**src/rtl/alu_mult_seq.sv**
```systemverilog
// Sequential shift-and-add multiplier that drives the shared ALU with one ADD per cycle.
// Optional signed (mult) support is enabled by defining MULT_SIGNED_EN; the default build is multu.
module alu_mult_seq #(
  parameter int unsigned WIDTH = 32,
  parameter int unsigned CNT_W = 6
) (
  input  logic             clk,
  input  logic             reset,
  input  logic             start,
  input  logic [WIDTH-1:0] op_a,
  input  logic [WIDTH-1:0] op_b,
  output logic             busy,
  output logic             done,
  output logic [WIDTH-1:0] hi,
  output logic [WIDTH-1:0] lo,
  output logic [WIDTH-1:0] alu_a,
  output logic [WIDTH-1:0] alu_b,
  output logic [2:0]       alu_sel,
  input  logic [WIDTH-1:0] alu_result
);

  localparam int unsigned PW      = 2 * WIDTH;
  localparam logic [2:0]  SEL_ADD = 3'b010;
  localparam logic [2:0]  SEL_AND = 3'b000;
  localparam logic [CNT_W-1:0] LAST_ITER = CNT_W'(WIDTH - 1);

`ifdef MULT_SIGNED_EN
  typedef enum logic [1:0] {S_IDLE, S_RUN, S_FIXUP, S_DONE} state_t;
`else
  typedef enum logic [1:0] {S_IDLE, S_RUN, S_DONE} state_t;
`endif

  state_t           r_state;
  state_t           w_state_nxt;
  logic [WIDTH-1:0] r_hi;
  logic [WIDTH-1:0] r_lo;
  logic [WIDTH-1:0] r_mcand;
  logic [CNT_W-1:0] r_cnt;
  logic             r_busy;
  logic             r_done;
  logic [2:0]       r_alu_sel;
  logic             w_busy_nxt;
  logic             w_done_nxt;
  logic [2:0]       w_sel_nxt;
  logic             w_last;
  logic [WIDTH-1:0] w_sum;
  logic             w_carry;
  logic [WIDTH-1:0] w_cap_a;
  logic [WIDTH-1:0] w_cap_b;
`ifdef MULT_SIGNED_EN
  logic             r_sign;
  logic [PW-1:0]    w_neg;
`endif

  assign w_last = (r_cnt == LAST_ITER);

  // Operand capture: magnitudes in the signed build, raw values otherwise
`ifdef MULT_SIGNED_EN
  assign w_cap_a = op_a[WIDTH-1] ? (WIDTH'(0) - op_a) : op_a;
  assign w_cap_b = op_b[WIDTH-1] ? (WIDTH'(0) - op_b) : op_b;
  assign w_neg   = PW'(0) - {r_hi, r_lo};
`else
  assign w_cap_a = op_a;
  assign w_cap_b = op_b;
`endif

  // One iteration: add the multiplicand when the current multiplier bit is set
  always_comb begin
    w_sum   = r_hi;
    w_carry = 1'b0;
    if (r_lo[0]) begin
      w_sum   = alu_result;
      w_carry = (alu_result < r_hi);
    end
  end

  // State register
  always_ff @(posedge clk or posedge reset) begin
    if (reset) begin
      r_state <= S_IDLE;
    end else begin
      r_state <= w_state_nxt;
    end
  end

  // Next-state logic
  always_comb begin
    w_state_nxt = r_state;
    case (r_state)
      S_IDLE: begin
        if (start) w_state_nxt = S_RUN;
      end
      S_RUN: begin
`ifdef MULT_SIGNED_EN
        if (w_last) w_state_nxt = S_FIXUP;
`else
        if (w_last) w_state_nxt = S_DONE;
`endif
      end
`ifdef MULT_SIGNED_EN
      S_FIXUP: w_state_nxt = S_DONE;
`endif
      S_DONE:  w_state_nxt = S_IDLE;
      default: w_state_nxt = S_IDLE;
    endcase
  end

  // Output decode from the next state so the handshake and ALU select are registered
  always_comb begin
    w_busy_nxt = 1'b0;
    w_done_nxt = 1'b0;
    w_sel_nxt  = SEL_AND;
    if (w_state_nxt != S_IDLE) w_busy_nxt = 1'b1;
    if (w_state_nxt == S_DONE) w_done_nxt = 1'b1;
    if (w_state_nxt == S_RUN)  w_sel_nxt  = SEL_ADD;
  end

  always_ff @(posedge clk or posedge reset) begin
    if (reset) begin
      r_busy    <= 1'b0;
      r_done    <= 1'b0;
      r_alu_sel <= SEL_AND;
    end else begin
      r_busy    <= w_busy_nxt;
      r_done    <= w_done_nxt;
      r_alu_sel <= w_sel_nxt;
    end
  end

  // Product datapath: {HI,LO} shifts right one bit per RUN cycle
  always_ff @(posedge clk or posedge reset) begin
    if (reset) begin
      r_hi    <= '0;
      r_lo    <= '0;
      r_mcand <= '0;
      r_cnt   <= '0;
`ifdef MULT_SIGNED_EN
      r_sign  <= 1'b0;
`endif
    end else begin
      case (r_state)
        S_IDLE: begin
          if (start) begin
            r_mcand <= w_cap_a;
            r_lo    <= w_cap_b;
            r_hi    <= '0;
            r_cnt   <= '0;
`ifdef MULT_SIGNED_EN
            r_sign  <= op_a[WIDTH-1] ^ op_b[WIDTH-1];
`endif
          end
        end
        S_RUN: begin
          r_hi  <= {w_carry, w_sum[WIDTH-1:1]};
          r_lo  <= {w_sum[0], r_lo[WIDTH-1:1]};
          r_cnt <= r_cnt + CNT_W'(1);
        end
`ifdef MULT_SIGNED_EN
        S_FIXUP: begin
          if (r_sign) {r_hi, r_lo} <= w_neg;
        end
`endif
        default: begin
          r_hi <= r_hi;
        end
      endcase
    end
  end

  assign busy    = r_busy;
  assign done    = r_done;
  assign hi      = r_hi;
  assign lo      = r_lo;
  assign alu_a   = r_hi;
  assign alu_b   = r_mcand;
  assign alu_sel = r_alu_sel;

endmodule

```
**config.mk**
```make
export PLATFORM = ihp-sg13g2
export DESIGN_NAME = alu_mult_seq
export DESIGN_NICKNAME = d
export VERILOG_FILES = /design/src/rtl/alu_mult_seq.sv
export SDC_FILE = /design/constraint.sdc
export NUM_CORES = 1
export LEC_CHECK = 0
export BUFFER_PORTS_ARGS = -buffer_cell sg13g2_buf_2
export CORE_ASPECT_RATIO = 2
export CORE_MARGIN = 35
export CORE_UTILIZATION = 46
export DETAILED_ROUTE_END_ITERATION = 16
export PLACE_DENSITY = 0.79
export SLEW_MARGIN = 20
export SYNTH_ARGS = -nofsm -noshare
export SYNTH_HDL_FRONTEND = slang
export SYNTH_SLANG_ARGS = --single-unit
```
**constraint.sdc**
```tcl
create_clock -name clk -period 2.5 [get_ports clk]
set_input_delay 0.375 -clock clk [delete_from_list [all_inputs] [get_ports clk]]
set_output_delay 0.375 -clock clk [all_outputs]
set_load 0.02 [all_outputs]
```
After elaboration in Yosys (flattened, before gate mapping) --
Index checks and enable logic that the tools add are counted.
Cells by class: add/subtract/negate cells 1, reduce and logical (&&, ||, !) cells 5, divide/modulo/power cells 0, $mul 0, bitwise logic cells 0, muxes and demuxes 14, order comparisons 1, equal/unequal tests 5, shift-type cells 0
Operator list (count):
- $pmux 32 s2 | 2
- $mux 32 | 3
- $lt 32x32->1 | 1
- $pmux 6 s2 | 1
- $add 6x1->6 const B | 1
- $eq 6x5->1 const B | 1
- $mux 2 | 3
- $mux 6 | 1
- $eq 2x1->1 const B | 2
- $pmux 2 s2 | 1
- $reduce_and 2->1 | 2
- $reduce_bool 2->1 | 2
- $mux 1 | 3
- $eq 2x2->1 const B | 1
- $logic_not 2->1 | 1
- $ne 2x2->1 const B | 1
Storage, ports and cells: bits of input ports 99, memories kept 0, latch bits 0, logic and storage cells 34, flip-flop bits (word level) 109, ROM bits 0, bits in writable memories 0

Logic depth before layout (Yosys ltp) --
word-level depth 5, mapped depth 7, gate-level depth less buffers 7

Worst setup path after synthesis --
OpenSTA, ideal clock, no wires.
path type input to register, start input port start, end register r_mcand[0], in the netlist alu_b[0], data required time 2378 ps, path buffers 3, library setup time 122 ps, stages 6, arrival time 1082 ps, setup slack 1296 ps, path through nor2b_1 -> buf_4 -> nor2b_1 -> buf_2 -> buf_8 -> mux2_1
On the way: longest elaborated chain between the ends 1
Ends and longest elaborated chain:
- start, declared | line 9 | input logic start,
- $reduce_and 2->1 (no source line)
- end signal, assigned | line 144 | r_mcand <= w_cap_a;
- end, declared | line 37 | logic [WIDTH-1:0] r_mcand;
Every way passes these cells. A chain may end at the register's enable or synchronous reset.

Worst setup path after layout --
start register r_state[0], end register r_lo[0], in the netlist lo[0]
On the way: longest elaborated chain between the ends 3, elaborated cells between the ends (all ways) 6, classes of those cells eq/ne (2); mux (1); reduce/logical (3)
Ends and longest elaborated chain:
- start, declared | line 33 | state_t r_state;
- start signal, assigned | line 82 | r_state <= w_state_nxt;
- $eq 2x1->1 or $logic_not 2->1 (tied branches) | line 141 | case (r_state)
- $reduce_bool 2->1 (no source line) or $ne 2x2->1 (tied branches)
- $reduce_and 2->1 (no source line)
- end signal, assigned | line 145 | r_lo <= w_cap_b;
- end signal, assigned | line 155 | r_lo <= {w_sum[0], r_lo[WIDTH-1:1]};
- end, declared | line 36 | logic [WIDTH-1:0] r_lo;
Parallel ways exist; a longest one is shown, timed or not.

==> reports/metrics.cfg <==
[synthesis]
synth_area_leaders = dfrbpq_1 (52%), o21ai_1 (7.8%), mux2_1 (7.7%), a21oi_1 (5.9%), nand2_1 (5.7%)
ys_seq_area_frac = 0.516
syn_avg_cell_area_um2 = 16.3
synth_area_um2 = 9960
ys_ff_latch = 105
synth_area_leader_cell = dfrbpq_1
yosysMostFrequentCell = dfrbpq_1
synth_top_area_share = 0.516
synth_cell_types = 29
syn_inst = 610
ys.flop_type = dfrbpq_1
synthTopCellsByCount = dfrbpq_1 (105), o21ai_1 (86), nand2_1 (78)
yosysWarnings = 1

[setup_path]
reg2reg_depth = 7
cp_common_cell = buf_1
r2r_start = r_state[0]$_DFF_PP0_
critPathMaxFanout = 8
worst_setup_path_end_kind = register
cp.required_ns = 2.68
cpMaxStageDelayCell = nor2b_1
criticalPathCategory = register to register
cpPeakStageDelay_ns = 0.33
critPathLaunchType = register
timing.rr.end = lo[0]$_DFFE_PP0P_
cp_data_arrival_time_ns = 1.72
r2r_slack_ns = 0.96
crit_path_start = r_state[0]$_DFF_PP0_
path_cells = nor2b_1 > buf_1 > buf_1 > buf_1 > buf_1 > nand2_1 > o21ai_1

[timing]
max_slew_margin = 0.869
finalHoldViolations = 0
clock_skew_ns = 0.0178
fin_hold_ws_ns = 0.261
maxSlewViolCount = 0
fin_setup_tns_ns = 0
setup_viol = 0
fmaxAchievable_mhz = 647
tightest_slew_ns = 0.328
post-route-min-period_ns = 1.54
drv_fanout = 1
fin_crit_sh = 0.618
rsz0062_at_grt = false

[status]
violations = max-fanout violations
status = finished with violations

[job]
max-cap-violations = 0

[floorplan]
die_w_um = 174
die_y_um = 278
dieArea_um2 = 48400
initial_utilization = 0.471
num_rows = 54
tapCellCount = 0
ios = 232
core-area_um2 = 21200

[cells_and_area]
syn_to_final_growth_pct = 27.7
nets = 952
drive_above_1_share = 0.295
diodes = 0
utilization = 0.601
final_cells = 858

[drt]
drtIter0Drc = 231
wl_per_cell_um = 32.7
drc = 0
dr.pass1.iters = 4
wl_mm = 28.1
wl_metal4_um = 552
wl_metal2_mm = 13.4
vias_per_cell = 5.79
via_count = 4965
antenna_left = 0
wl_metal3_mm = 14.2

[clocking]
post-cts-setup-buffers = 0
ctsResizeCount = 0
cts_buffer_depth = 2
numCtsBuffers = 17
cts_hold_buf = 0
insertion_delay_ns = 0.30
htree_num_levels = 4
clkTransAtPathRegs_ns = 0.03
cts_tree = done
cts-root-buf = buf_8
clkSinkCount = 105

[power]
power.leakage_nw = 606
ir_worst_vdd_mv = 20.3
powerDensity_nw_per_um2 = 644

[min_path]
hold_path_end = alu_b[24]$_DFFE_PP0P_
min_path_cells = 2
hp-start = op_a[24]
hold_path.class = primary input to register

[placed_design]
gp_congestion = 0.608
numPlacedInstances = 834
io_buffers = 229
place_hpwl_mm = 23.9

[global_routing]
grt_max_degree = 17
antenna_found_initial = 0
gr-total-overflow = 0
track_usage = 0.0767
grt_pass1_vias = 4994
grt_pass1_wl_mm = 40.0

## through the flow
stage / area [um^2] / total power [mW] / worst slack (ns)
6_report: 12700 / 8.20 / 0.955
5_1_grt: 12700 / 8.65 / 0.750
4_1_cts: 12700 / 8.28 / 0.844
3_5_place_dp: 11900 / 6.80 / 0.792
3_3_place_gp: 11900 / 6.74 / 0.833
2_1_floorplan: 9970 / 5.58 / 0.112
## critical path: cells and delay by family (launching register included)
family	cells	cell delay [ns]
buf+inv	4	0.75
simple gates	2	0.41
flops	1	0.24
compound gates	1	0.04
## flip-flops by register name, summed over array words and instances (netlist names)
register,count
alu_a,32
alu_b,32
lo,32
r_cnt,6
busy,1
done,1
r_state,1
## placed cells by master, fill, tap and decap left out, types with 2 or more instances in the layout
master / instances
dfrbpq_1: 105
tielo: 2
nor4_1: 2
and2_1: 3
o21ai_1: 86
nand2b_1: 19
buf_16: 16
buf_1: 60
a21o_1: 3
mux2_1: 42
a22oi_1: 3
nor3_1: 2
nand2_1: 78
xnor2_1: 4
buf_2: 231
inv_1: 32
xor2_1: 10
nor2_1: 15
a21oi_1: 65
nand3_1: 5
nor2b_1: 61
nand4_1: 3
a221oi_1: 4
nor4_2: 2
## worst max path at each step
stage / to / slack (ns) / cells past startpoint
floorplan: alu_a[0]$_DFFE_PP0P_ / 0.11 / 1
global placement: alu_b[23]$_DFFE_PP0P_ / 0.83 / 6
detailed placement: alu_b[19]$_DFFE_PP0P_ / 0.79 / 6
CTS: lo[0]$_DFFE_PP0P_ / 0.84 / 7
global route: lo[31]$_DFFE_PP0P_ / 0.75 / 7
finish: lo[0]$_DFFE_PP0P_ / 0.96 / 7
## logic make-up after synthesis
group,after synthesis,synth area share
other cells,1,0.000729
buf+inv,93,0.0701
compound gates,162,0.152
flops,105,0.516
simple gates,193,0.164
mux,42,0.0765
xor+xnor,14,0.0204
## where the power goes
group | internal, mW | switching (mW) | total, mW
sequential | 3.38 | 0.462 | 3.84
combinational | 1.25 | 1.65 | 2.90
clock | 0.967 | 0.484 | 1.45
## layer usage
metal   track usage  part of all wire  vias to the layer above
Metal4     0.000730             0.020                        0
Metal3        0.136              0.50                       93
Metal5            0                 0                        -
Metal1            -                 -                     2593
Metal2        0.174              0.48                     2279
## layout make-up
class | count | area, um^2
flip-flops and latches | 105 | 5140
fillers | 1154 | 8440
tie cells | 2 | 14.5
inverters | 25 | 136
multi-input cells | 411 | 4110
clock buffers | 17 | 749
clock inverters | 7 | 38.1
repair buffers | 291 | 2530
(Power assumes the default switching activity.)
